[config.mk]
export PLATFORM = asap7
export DESIGN_NAME = hc165_tx_flat
export DESIGN_NICKNAME = d
export VERILOG_FILES = /design/src/rtl/hc165_tx_pkg.sv /design/src/rtl/hc165_tx_if.sv /design/src/rtl/hc_bit_counter.sv /design/src/rtl/hc165_tx.sv /design/src/flat_wrapper.sv
export SDC_FILE = /design/constraint.sdc
export NUM_CORES = 1
export LEC_CHECK = 0
export ABC_AREA = 1
export BUFFER_PORTS_ARGS = -buffer_cell BUFx2_ASAP7_75t_R
export CORE_MARGIN = 1.2
export CORE_UTILIZATION = 40
export CORNER = TC
export CTS_CLUSTER_SIZE = 25
export DETAILED_ROUTE_END_ITERATION = 12
export GPL_TIMING_DRIVEN = 0
export SETUP_SLACK_MARGIN = 15.0
export SLEW_MARGIN = 20
export SYNTH_ARGS = -nofsm -noshare
export SYNTH_HDL_FRONTEND = slang
export SYNTH_HIERARCHICAL = 1
export SYNTH_MINIMUM_KEEP_SIZE = 0
export SYNTH_SLANG_ARGS = --single-unit
[constraint.sdc]
# times in ps, capacitances in fF
create_clock -name clk -period 230 [get_ports clk]
set_input_delay 34.5 -clock clk [delete_from_list [all_inputs] [get_ports clk]]
set_output_delay 34.5 -clock clk [all_outputs]
set_load 5 [all_outputs]
[src/rtl/hc165_tx_pkg.sv]
// hc_pkg: shared state type and counter sizing for the hc165 transmitter.
package hc_pkg;
    typedef enum logic {IDLE, SHIFT} state_t;
    function automatic int cnt_w(input int width);
        return $clog2(width + 1);
    endfunction
endpackage

[src/rtl/hc165_tx_if.sv]
// hc165_tx_if: parallel-load handshake and serial output bundle.
interface hc165_tx_if #(parameter int WIDTH = 8);
    logic [WIDTH-1:0] d;
    logic pl_valid, pl_ready, shift_en, ser, q7, q7n, busy, done;
    modport master(output d, pl_valid, shift_en, ser, input pl_ready, q7, q7n, busy, done);
    modport slave(input d, pl_valid, shift_en, ser, output pl_ready, q7, q7n, busy, done);
endinterface

[src/rtl/hc_bit_counter.sv]
// hc_bit_counter: loadable down-counter that saturates at zero.
module hc_bit_counter #(parameter int W = 4) (
    input  logic         clk,
    input  logic         rst,
    input  logic         load,
    input  logic [W-1:0] value,
    input  logic         dec,
    output logic         zero,
    output logic         last
);
    logic [W-1:0] cnt;
    always_ff @(posedge clk)
        cnt <= rst ? '0 : load ? value : (dec && !zero) ? cnt - 1'b1 : cnt;
    assign zero = cnt == '0;
    assign last = cnt == W'(1);
endmodule

[src/rtl/hc165_tx.sv]
// hc165_tx: 74HC165-style parallel-in serial-out transmitter, MSB first.
module hc165_tx import hc_pkg::*; #(parameter int WIDTH = 8) (
    input  logic        clk,
    input  logic        rst,
    hc165_tx_if.slave   bus
);
    localparam int CW = cnt_w(WIDTH);
    state_t state, state_nx;
    logic [WIDTH-1:0] sr;
    logic load, shift, last, zero, done_q;
    always_comb begin
        load     = state == IDLE && bus.pl_valid;
        shift    = state == SHIFT && bus.shift_en;
        state_nx = load ? SHIFT : ((shift && last) || zero) ? IDLE : state;
    end
    always_ff @(posedge clk) begin
        if (rst) begin
            state  <= IDLE;
            sr     <= '0;
            done_q <= 1'b0;
        end else begin
            state  <= state_nx;
            done_q <= shift && last;
            if (load) sr <= bus.d;
            else if (shift) sr <= {sr[WIDTH-2:0], bus.ser};
        end
    end
    hc_bit_counter #(.W(CW)) u_cnt (
        .clk(clk),
        .rst(rst),
        .load(load),
        .value(CW'(WIDTH)),
        .dec(shift),
        .zero(zero),
        .last(last)
    );
    assign bus.pl_ready = state == IDLE;
    assign bus.busy     = state == SHIFT;
    assign bus.done     = done_q;
    assign bus.q7       = sr[WIDTH-1];
    assign bus.q7n      = ~sr[WIDTH-1];
endmodule
[src/flat_wrapper.sv]
// flat-port wrapper written by rule: the top's interface ports become plain ports
module hc165_tx_flat import hc_pkg::*;
#(parameter int WIDTH = 8)
  (clk, rst, bus_d, bus_pl_valid, bus_shift_en, bus_ser, bus_pl_ready, bus_q7, bus_q7n, bus_busy, bus_done);
  hc165_tx_if #(.WIDTH(WIDTH)) bus_i ();
  input  logic clk;
  input  logic rst;
  input wire logic [$bits(bus_i.d)-1:0] bus_d;
  input wire logic [$bits(bus_i.pl_valid)-1:0] bus_pl_valid;
  input wire logic [$bits(bus_i.shift_en)-1:0] bus_shift_en;
  input wire logic [$bits(bus_i.ser)-1:0] bus_ser;
  output wire logic [$bits(bus_i.pl_ready)-1:0] bus_pl_ready;
  output wire logic [$bits(bus_i.q7)-1:0] bus_q7;
  output wire logic [$bits(bus_i.q7n)-1:0] bus_q7n;
  output wire logic [$bits(bus_i.busy)-1:0] bus_busy;
  output wire logic [$bits(bus_i.done)-1:0] bus_done;
  assign bus_i.d = bus_d;
  assign bus_i.pl_valid = bus_pl_valid;
  assign bus_i.shift_en = bus_shift_en;
  assign bus_i.ser = bus_ser;
  assign bus_pl_ready = bus_i.pl_ready;
  assign bus_q7 = bus_i.q7;
  assign bus_q7n = bus_i.q7n;
  assign bus_busy = bus_i.busy;
  assign bus_done = bus_i.done;
  hc165_tx #(.WIDTH(WIDTH)) u_core (.clk(clk), .rst(rst), .bus(bus_i));
endmodule
[asap7_excerpts/config.mk]
# Excerpt of asap7/config.mk
# A value set with ?= is a default, which the design's own settings replace.
export DONT_USE_CELLS          = *x1p*_ASAP7* *xp*_ASAP7*
export DONT_USE_CELLS          += SDF* ICG*
export PLACE_DENSITY ?= 0.60
export MIN_ROUTING_LAYER       ?= M2
export MIN_CLK_ROUTING_LAYER   ?= M4
export MAX_ROUTING_LAYER       ?= M7
[asap7_excerpts/tech.lef]
# Excerpt of asap7/lef/asap7_tech_1x_201209.lef
LAYER M1
  TYPE ROUTING ;
  DIRECTION VERTICAL ;
  PITCH 0.036 ;
  WIDTH 0.018 ;
END M1
LAYER M2
  TYPE ROUTING ;
  DIRECTION HORIZONTAL ;
  WIDTH 0.018 ;
  PITCH 0.045 0.036 ;
END M2
LAYER M3
  TYPE ROUTING ;
  DIRECTION VERTICAL ;
  PITCH 0.036 ;
  WIDTH 0.018 ;
END M3
LAYER M4
  TYPE ROUTING ;
  DIRECTION HORIZONTAL ;
  PITCH 0.048 ;
  WIDTH 0.024 ;
END M4
LAYER M5
  TYPE ROUTING ;
  DIRECTION VERTICAL ;
  PITCH 0.048 ;
  WIDTH 0.024 ;
END M5
LAYER M6
  TYPE ROUTING ;
  DIRECTION HORIZONTAL ;
  PITCH 0.064 ;
  WIDTH 0.032 ;
END M6
LAYER M7
  TYPE ROUTING ;
  DIRECTION VERTICAL ;
  PITCH 0.064 ;
  WIDTH 0.032 ;
  TYPE ROUTING ;
  DIRECTION VERTICAL ;
END M7
# Excerpt of asap7/lef/asap7sc7p5t_28_R_1x_220121a.lef
SITE asap7sc7p5t
  CLASS CORE ;
  SIZE 0.054 BY 0.270 ;
END asap7sc7p5t
[asap7_excerpts/setRC.tcl]
# Excerpt of asap7/setRC.tcl
# kohm/um and fF/um, for estimates until the routed wires are extracted.
set_layer_rc -layer M2 -resistance 4.62311E-02 -capacitance 1.84542E-01
set_layer_rc -layer M3 -resistance 3.63251E-02 -capacitance 1.53955E-01
set_layer_rc -layer M4 -resistance 2.03083E-02 -capacitance 1.89434E-01
set_layer_rc -layer M5 -resistance 1.93005E-02 -capacitance 1.71593E-01
set_layer_rc -layer M6 -resistance 1.18619E-02 -capacitance 1.76146E-01
set_layer_rc -layer M7 -resistance 1.25311E-02 -capacitance 1.47030E-01
set_wire_rc -signal -resistance 3.23151E-02 -capacitance 1.73323E-01
set_wire_rc -clock -resistance 5.13971E-02 -capacitance 1.44549E-01
[asap7_excerpts/cells.lib]
/* Parts of the Liberty data used for synthesis and timing (excerpt, values as in the source). It
   holds, for a selection of cell families, the type with the most instances after synthesis. Some
   cells of the worst setup path after layout are included. Some of that path's arcs have their
   delay table, with only the index points near the path's slews and loads. All files have the units
   and conditions of the first. Everything else is left out. */
/* asap7/lib/NLDM/asap7sc7p5t_AO_RVT_TT_nldm_211120.lib.gz */
library (asap7sc7p5t_AO_RVT_TT_nldm_211120) {
  delay_model : table_lookup;
  capacitive_load_unit (1,ff);
  leakage_power_unit : "1pW";
  time_unit : "1ps";
  voltage_unit : "1V";
  nom_temperature : 25;
  nom_voltage : 0.7;
  operating_conditions (PVT_0P7V_25C) {
    process : 1;
    temperature : 25;
    voltage : 0.7;
  }
  cell (AOI21x1_ASAP7_75t_R) {
    area : 0.11664;
    leakage_power () {
      value : 126.959;
    }
    pin (Y) {
      direction : output;
      function : "(!A1 * !B) + (!A2 * !B)";
    }
    pin (A1) {
      direction : input;
      capacitance : 1.11252;
      rise_capacitance : 1.09883;
      fall_capacitance : 1.11252;
    }
    pin (A2) {
      direction : input;
      capacitance : 0.963289;
      rise_capacitance : 0.963289;
      fall_capacitance : 0.962465;
    }
    pin (B) {
      direction : input;
      capacitance : 1.13437;
      rise_capacitance : 1.13437;
      fall_capacitance : 1.1324;
    }
  }
}
/* asap7/lib/NLDM/asap7sc7p5t_INVBUF_RVT_TT_nldm_220122.lib.gz */
library (asap7sc7p5t_INVBUF_RVT_TT_nldm_211120) {
  lu_table_template (delay_template_7x7_x1) {
    variable_1 : input_net_transition;
    variable_2 : total_output_net_capacitance;
  }
  cell (BUFx3_ASAP7_75t_R) {
    area : 0.08748;
    pin (Y) {
      direction : output;
      function : "A";
      timing () {
        related_pin : "A";
        timing_sense : positive_unate;
        timing_type : combinational;
        cell_rise (delay_template_7x7_x1) {
          index_1 ("10, 20");
          index_2 ("2.88, 5.76");
          values ( \
            "19.5031, 23.7218", \
            "22.7706, 26.961" \
          );
        }
      }
    }
    pin (A) {
      direction : input;
      capacitance : 0.62959;
      rise_capacitance : 0.62959;
      fall_capacitance : 0.629566;
    }
  }
  cell (BUFx6f_ASAP7_75t_R) {
    area : 0.1458;
    pin (Y) {
      direction : output;
      function : "A";
      timing () {
        related_pin : "A";
        timing_sense : positive_unate;
        timing_type : combinational;
        cell_fall (delay_template_7x7_x1) {
          index_1 ("10, 20, 40, 80");
          index_2 ("5.76, 11.52");
          values ( \
            "19.9362, 23.7036", \
            "23.4789, 27.2467", \
            "29.6023, 33.501", \
            "38.1133, 42.1747" \
          );
        }
      }
    }
    pin (A) {
      direction : input;
      capacitance : 1.20287;
      rise_capacitance : 1.20169;
      fall_capacitance : 1.20287;
    }
  }
  cell (INVx1_ASAP7_75t_R) {
    area : 0.04374;
    leakage_power () {
      value : 51.1588;
    }
    pin (Y) {
      direction : output;
      function : "!A";
      timing () {
        related_pin : "A";
        timing_sense : negative_unate;
        timing_type : combinational;
        cell_rise (delay_template_7x7_x1) {
          index_1 ("10, 20");
          index_2 ("0.72, 1.44");
          values ( \
            "8.69936, 11.6159", \
            "11.5932, 15.2686" \
          );
        }
      }
    }
    pin (A) {
      direction : input;
      capacitance : 0.619928;
      rise_capacitance : 0.619928;
      fall_capacitance : 0.619647;
    }
  }
}
/* asap7/lib/NLDM/asap7sc7p5t_SEQ_RVT_TT_nldm_220123.lib */
library (asap7sc7p5t_SEQ_RVT_TT_nldm_220123) {
  lu_table_template (delay_template_7x7) {
    variable_1 : input_net_transition;
    variable_2 : total_output_net_capacitance;
  }
  cell (DFFHQNx1_ASAP7_75t_R) {
    area : 0.2916;
    leakage_power () {
      value : 229.737;
    }
    pin (QN) {
      direction : output;
      function : "IQN";
    }
    pin (CLK) {
      direction : input;
      capacitance : 0.474736;
      rise_capacitance : 0.474467;
      fall_capacitance : 0.474736;
    }
    pin (D) {
      direction : input;
      capacitance : 0.558822;
      rise_capacitance : 0.558822;
      fall_capacitance : 0.555706;
    }
    ff (IQN,IQNN) {
      clocked_on : "CLK";
      next_state : "!D";
    }
  }
  cell (DFFHQNx2_ASAP7_75t_R) {
    area : 0.30618;
    pin (QN) {
      direction : output;
      function : "IQN";
      timing () {
        related_pin : "CLK";
        timing_sense : non_unate;
        timing_type : rising_edge;
        cell_fall (delay_template_7x7) {
          index_1 ("20, 40");
          index_2 ("1.44, 2.88");
          values ( \
            "62.0202, 68.0518", \
            "67.6857, 73.7106" \
          );
        }
      }
    }
    pin (CLK) {
      direction : input;
      capacitance : 0.474859;
      rise_capacitance : 0.474859;
      fall_capacitance : 0.474516;
    }
    pin (D) {
      direction : input;
      capacitance : 0.559029;
      rise_capacitance : 0.559029;
      fall_capacitance : 0.555874;
    }
    ff (IQN,IQNN) {
      clocked_on : "CLK";
      next_state : "!D";
    }
  }
}
/* asap7/lib/NLDM/asap7sc7p5t_SIMPLE_RVT_TT_nldm_211120.lib.gz */
library (asap7sc7p5t_SIMPLE_RVT_TT_nldm_211120) {
  cell (NAND2x1_ASAP7_75t_R) {
    area : 0.08748;
    leakage_power () {
      value : 91.2355;
    }
    pin (Y) {
      direction : output;
      function : "(!A) + (!B)";
    }
    pin (A) {
      direction : input;
      capacitance : 0.990183;
      rise_capacitance : 0.990183;
      fall_capacitance : 0.953971;
    }
    pin (B) {
      direction : input;
      capacitance : 0.990331;
      rise_capacitance : 0.988843;
      fall_capacitance : 0.990331;
    }
  }
}
Yosys cells after proc, flatten, opt, wreduce, memory -nomap -nowiden. Index checks and enable logic that the tools add are counted.

Word-level logic and storage cells: 26. Flip-flop bits (word level): 14. Output and inout port bits: 5.

Multiplexer cells: 6. Equality and inequality tests: 1. Bitwise operators: 2. $add $sub $neg: 1. Reductions and logical operators: 11.

Operators with widths (number): $mux W8 (2); $mux W4 (2); $reduce_bool A2 Y1 (3); $eq A4 B1 Y1 const B (1); $logic_and A1 B1 Y1 (4); $logic_not A4 Y1 (1); $sub A4 B1 Y4 const B (1); $mux W1 (2); $not A1 Y1 (2); $reduce_or A2 Y1 (1); $logic_not A1 Y1 (1); $logic_or A1 B1 Y1 (1).

Depth between registers and ports, before layout.
Depth after elaboration: 5. Gate-level depth with buffers: 7.

By module. The synthesis kept the hierarchy.

Modules (own cells, without submodules): hc165_tx (area each 8.179 µm², instances 1, cells each 65); hc_bit_counter (area each 4.520 µm², instances 1, cells each 38).

Least setup slack after synthesis. No wires, ideal clock.

Kind: register -> register. Start point: register u_core.state (netlist: u_core/bus.busy). End point: register u_core.u_cnt.cnt[2]. Arrival: 225.1 ps. Period minus slack after synthesis: 245.3 ps. Buffers on the path: 1. Setup slack: -15.3 ps. Cell stages (with the launch flop): 8. Cell sequence: DFFHQNx1 -> BUFx6f -> NAND2x2 -> INVx4 -> INVx2 -> OA21x2 -> OAI21x1 -> NOR2x1.

Word-level cells in the longest chain between the ends: 3.

Ends and longest elaborated chain: start, declared (RTL line hc165_tx.sv:8) `state_t state, state_nx;`; start signal, assigned (RTL line hc165_tx.sv:22) `state <= state_nx;`; $not A1 Y1 (RTL line hc165_tx.sv:12) `load = state == IDLE && bus.pl_valid;`; $logic_and A1 B1 Y1 (RTL line hc165_tx.sv:12); named net u_core.load (RTL line hc165_tx.sv:10) `logic load, shift, last, zero, done_q;`; $reduce_or A2 Y1 (no line); end signal, assigned (RTL line hc_bit_counter.sv:13) `cnt <= rst ? '0 : load ? value : (dec && !zero) ? cnt - 1'b1 : cnt;`; end, declared (RTL line hc_bit_counter.sv:11) `logic [W-1:0] cnt;`.

The timed path passes the listed nets, and every way through them passes these cells. A chain may end at the register's enable or synchronous reset.

Final worst setup path.
Start point: register u_core.state (netlist: u_core/bus.busy). End point: output port bus_busy.

RTL lines: end, declared (RTL line flat_wrapper.sv:15) `output wire logic [$bits(bus_i.busy)-1:0] bus_busy;`.

No word-level cell between the ends.

Use of the excerpt's cells after synthesis.
Instances and area: INVx1 (number 18, area of all instances 0.787 µm²); DFFHQNx1 (number 14, area of all instances 4.082 µm²); AOI21x1 (number 14, area of all instances 1.633 µm²); NAND2x1 (number 12, area of all instances 1.050 µm²); BUFx6f (number 1, area of all instances 0.146 µm²); other types (19) (number 44, area of all instances 5.001 µm²); all cells (number 103, area of all instances 12.699 µm²).

Worst setup path after layout, arc by arc. Extracted parasitics: loads include the wires, and delays are computed at the effective capacitance, not at the whole load.

Kind: register -> output. Clock arrival at the launching flip-flop: 40.6 ps.

Arc by arc: DFFHQNx2 (timing arc CLK -> QN, transitions rise -> fall, wire delay to the input 0.0 ps, input slew 23.3 ps, fanout 2, output load 1.89 fF, cell delay 64.8 ps); BUFx6f (timing arc A -> Y, transitions fall -> fall, wire delay to the input 0.2 ps, input slew 25.7 ps, fanout 8, output load 10.66 fF, cell delay 27.9 ps); INVx1 (timing arc A -> Y, transitions fall -> rise, wire delay to the input 1.3 ps, input slew 18.8 ps, fanout 2, output load 1.26 fF, cell delay 13.9 ps); BUFx3 (timing arc A -> Y, transitions rise -> rise, wire delay to the input 0.1 ps, input slew 16.2 ps, fanout 1, output load 5.25 fF, cell delay 24.7 ps).

Arrival: 173.9 ps. Required time: 195.5 ps. Setup slack: 21.6 ps.

==> results summary <==
Registers take 4.10 µm². The final layout contains routed wiring with a total length of 209 µm. The area share of the leading cell type in the synthesized netlist is 32.1%. In this run the register-to-register setup slack is 26 ps. Detailed placement finished with a half-perimeter wire length of 156 µm.

The number of buffers added on ports came out at 17. The total clock buffers created by CTS is 3. At the end of the flow the core is filled with cells to 54.4%. The synthesized netlist devotes 0% of its cell area to adder and majority cells. The number of DRC violations after detailed routing is 0. The worst setup path is captured at an output port. The number of nets in the layout came out at 148.

The aggregate negative setup slack came out at 0 ps. The worst path needs 208 ps of the cycle, external delays included. The worst hold slack across all endpoints came out at 10.8 ps. The critical path is of the register to output port type.

Setup violations remaining at the end of the flow were counted as 0. The critical register-to-register path startpoint is u_core/bus.busy. The total grt overflow came out at 0. The highest achievable clock rate is 4.80 GHz. The proportion of total power due to net switching came out at 34.2%.

No sink is reached through more buffers than the 2 on the longest clock path. The simple-gate portion of the synthesized area is 23.8%. The final critical-path share of the clock period came out at 90.6%. After the first detailed-routing iteration, the DRC count stood at 6.

Setup repair after global routing could not meet its margin everywhere. The non-filler instance count after layout came out at 174. Summing over every cut layer, the via total after detailed routing is 884. The number of pins with negative max-slew slack in the final report is 0.

The area growth from synthesis to layout is 28.7%. The ratio of total power to cell area came out at 11,900 nW/µm². The layout cell share with drive strength beyond 1 came out at 35.8%. The power after layout is 194 µW.

The distinct cell type count of the synthesized netlist came out at 24. The cell area after technology mapping came out at 12.7 µm². The number of filler cells placed in the layout came out at 172.

The clock network power share came out at 20.6%. The main flop type after synthesis is DFFHQNx1_ASAP7_75t_R. The startpoint identified for the worst hold timing path is bus_d[7]. The combinational group share of total power is 35.7%. The CTS H-tree depth is 1. The core outline area came out at 30.0 µm². The number of placed instances, taps included, is 162. From left edge to right edge, the die measures 8.03 µm. Clock-pin slew was measured on the worst setup and hold paths at 26 ps. The number of vias per cell after detailed routing came out at 5.08. For the worst setup path, the data required time is 196 ps. Across the run, the number of max-cap violations was 0.

The net switching power of the design came out at 66.3 µW. The I/O pin total came out at 18. The sequential fraction of design power came out at 43.8%. Of all cell types, the one taking the most synthesized area is DFFHQNx1_ASAP7_75t_R. The static leakage is 12.8 nW. The overall track demand over capacity in global routing came out at 4.36%. The CTS tree is done.

The largest vdd supply drop is 5.70 mV. The total iterations of the first detailed-routing run is 2. The flow ran to the end, and the final reports show no timing, DRC or antenna violations.

CTS placed an instance of BUFx2_ASAP7_75t_R at the clock tree root. The path with the worst hold slack has its endpoint at u_core/sr[7]. The synthesized netlist cell count came out at 103. The die covers 64.5 µm². For this design, the sink count on the clock tree is 14.

At the later pin of the worst-skew pair, clock insertion delay measures 42 ps. Entering global routing, the biggest net connects 10 pins. The worst pin sits at a relative slew slack of 81.7%. The area fraction in compound gates after synthesis is 30.0%.

The total area of multi-input combinational cells is 7.30 µm². The mean instance size in the synthesized netlist is 0.123 µm². The reg-to-reg endpoint is u_core/u_cnt/cnt[2]. The vertical die dimension came out at 8.03 µm. The initial utilization of the core area, before any placement, comes to 42.3%.

Dividing the detail-routed wire length by the instance count gives 1.20 µm. The number of warnings reported in the yosys synthesis log came out at 34. The total internal power is 127 µW. The number of hold violations in the final report is 0. The fraction of synthesis flops using an asynchronous set or reset pin is 0%. INVx1_ASAP7_75t_R is the most common cell in the netlist. In the post-synthesis netlist, the biggest area contributors are DFFHQNx1_ASAP7_75t_R 32%, AOI21x1_ASAP7_75t_R 13%, NAND2x1_ASAP7_75t_R 8.3%. After synthesis, the largest family of logic cells by area is compound AO/OA/AOI/OAI gates. The number of global-route vias before repair is 876. STA classifies the critical path startpoint as a register. After floorplanning, the core was divided into 20 placement rows. The first global-routing pass estimated 371 µm of wire. The biggest fanout along the worst timing path came out at 8. The residual antenna-violating net count after detailed routing came out at 0.

For the worst flop-to-flop path, the logic depth is 7. The critical path data arrival time is 174 ps. The clock arrives with 3.55 ps of skew. The transition time at the pin with the least slew margin is 58.7 ps. The flip-flop and latch count after synthesis is 14. The global placement routability congestion came out at 0.465. The classification of the worst-slack hold path is input pin to register. The cell count of the worst hold path came out at 3. The diode insertion count for antenna repair came out at 0. The share of synthesized area occupied by flip-flops and latches came out at 32.1%. The post-synthesis xor/xnor area fraction is 3.79%. In the synthesized netlist, the cells that appear most often are 18 x INVx1_ASAP7_75t_R, 14 x AOI21x1_ASAP7_75t_R, 14 x DFFHQNx1_ASAP7_75t_R, 12 x NAND2x1_ASAP7_75t_R, 7 x OAI21x1_ASAP7_75t_R.
-- state kept, by name (all words and copies together) (netlist names) --
| signal | cells |
|---|---|
| u_core/u_cnt/cnt | 4 |
| u_core/bus.done | 1 |
| u_core/sr | 8 |
| u_core/bus.busy | 1 |
-- placed cells by master, fill, tap and decap left out --
master | Yosys | layout
NAND2x2_ASAP7_75t_R | 2 | 2
OA21x2_ASAP7_75t_R | 3 | 3
AND2x2_ASAP7_75t_R | 2 | 2
DFFHQNx2_ASAP7_75t_R | 0 | 1
BUFx6f_ASAP7_75t_R | 1 | 3
DFFHQNx1_ASAP7_75t_R | 14 | 13
TIELOx1_ASAP7_75t_R | 1 | 3
INVx3_ASAP7_75t_R | 1 | 2
NOR2x1_ASAP7_75t_R | 5 | 5
OR2x4_ASAP7_75t_R | 1 | 1
NAND2x1_ASAP7_75t_R | 12 | 12
NOR2x2_ASAP7_75t_R | 2 | 2
BUFx3_ASAP7_75t_R | 0 | 6
BUFx2_ASAP7_75t_R | 1 | 22
AO21x1_ASAP7_75t_R | 2 | 2
AOI22x1_ASAP7_75t_R | 6 | 6
TIEHIx1_ASAP7_75t_R | 1 | 1
NAND3x1_ASAP7_75t_R | 2 | 2
XOR2x2_ASAP7_75t_R | 3 | 3
OAI21x1_ASAP7_75t_R | 7 | 7
INVx5_ASAP7_75t_R | 0 | 1
AND3x1_ASAP7_75t_R | 2 | 2
NOR3x1_ASAP7_75t_R | 1 | 1
AOI21x1_ASAP7_75t_R | 14 | 14
INVx1_ASAP7_75t_R | 18 | 18
-- power groups by stage --
stage	clock (mW)	sequential [mW]	combinational, mW
finish	0.0398	0.0848	0.0691
global route	0.0433	0.0853	0.0732
CTS	0.0414	0.0848	0.0681
detailed placement	0	0.0878	0.0638
global placement	0	0.0876	0.0635
floorplan	0	0.0888	0.0520
-- worst max-delay path, cell delays in order, from the launching register on --
cell                  delay (ps)
DFFHQNx2_ASAP7_75t_R          65
BUFx6f_ASAP7_75t_R            28
INVx1_ASAP7_75t_R             14
BUFx3_ASAP7_75t_R             25
-- cells by family after synthesis --
logic type,count (synthesis)
AO/OA/AOI/OAI,32
buffers and inverters,23
flip-flops,14
other,2
AND/OR/NAND/NOR,29
XOR/XNOR,3
-- worst max path at each step --
stage                          startpoint  cells after the start                  end
after global routing      u_core/bus.busy                      3             bus_busy
final                     u_core/bus.busy                      3             bus_busy
after global placement    u_core/bus.busy                      6  u_core/u_cnt/cnt[2]
after floorplan           u_core/bus.busy                      6  u_core/u_cnt/cnt[2]
after CTS                 u_core/bus.busy                      3             bus_busy
after detailed placement  u_core/bus.busy                      6  u_core/u_cnt/cnt[2]
-- layer usage --
| layer | wire [µm] | up-vias | share of wire [%] | track usage (%) |
|---|---|---|---|---|
| M1 | - | 384 | - | - |
| M2 | 99 | 459 | 47 | 10.1 |
| M3 | 87 | 33 | 42 | 7.50 |
| M4 | 13 | 8 | 6.2 | 2.11 |
| M5 | 9 | 0 | 4.3 | 1.71 |
| M6 | 0 | 0 | 0 | 0 |
| M7 | 0 | - | 0 | 0 |
-- what timing repair did --
| action | in CTS | in global routing |
|---|---|---|
| pin swaps | 1 | 1 |
| setup buffers | 5 | 2 |
| endpoints found under the setup margin | 6 | 3 |
| hold buffers | 1 | 0 |
| hold endpoints to repair | 1 | 0 |
| resized for setup | 0 | 1 |
-- area by class of cell --
class / count / area share, %
buffer: 2 / 1.34
clock buffer: 4 / 1.78
inverter: 21 / 6.33
multi-input combinational: 64 / 44.7
sequential: 14 / 25.1
tap: 40 / 7.14
tie: 4 / 1.07
timing repair buffer: 25 / 12.6
-- through the flow --
step	instance area (µm²)	setup slack [ps]
after floorplan	12.8	-6.69
after global placement	15.2	-0.320
after detailed placement	15.2	-3.15
after CTS	16.2	16.8
after global routing	16.3	13.0
final	16.3	21.6
(Power assumes the default switching activity.)
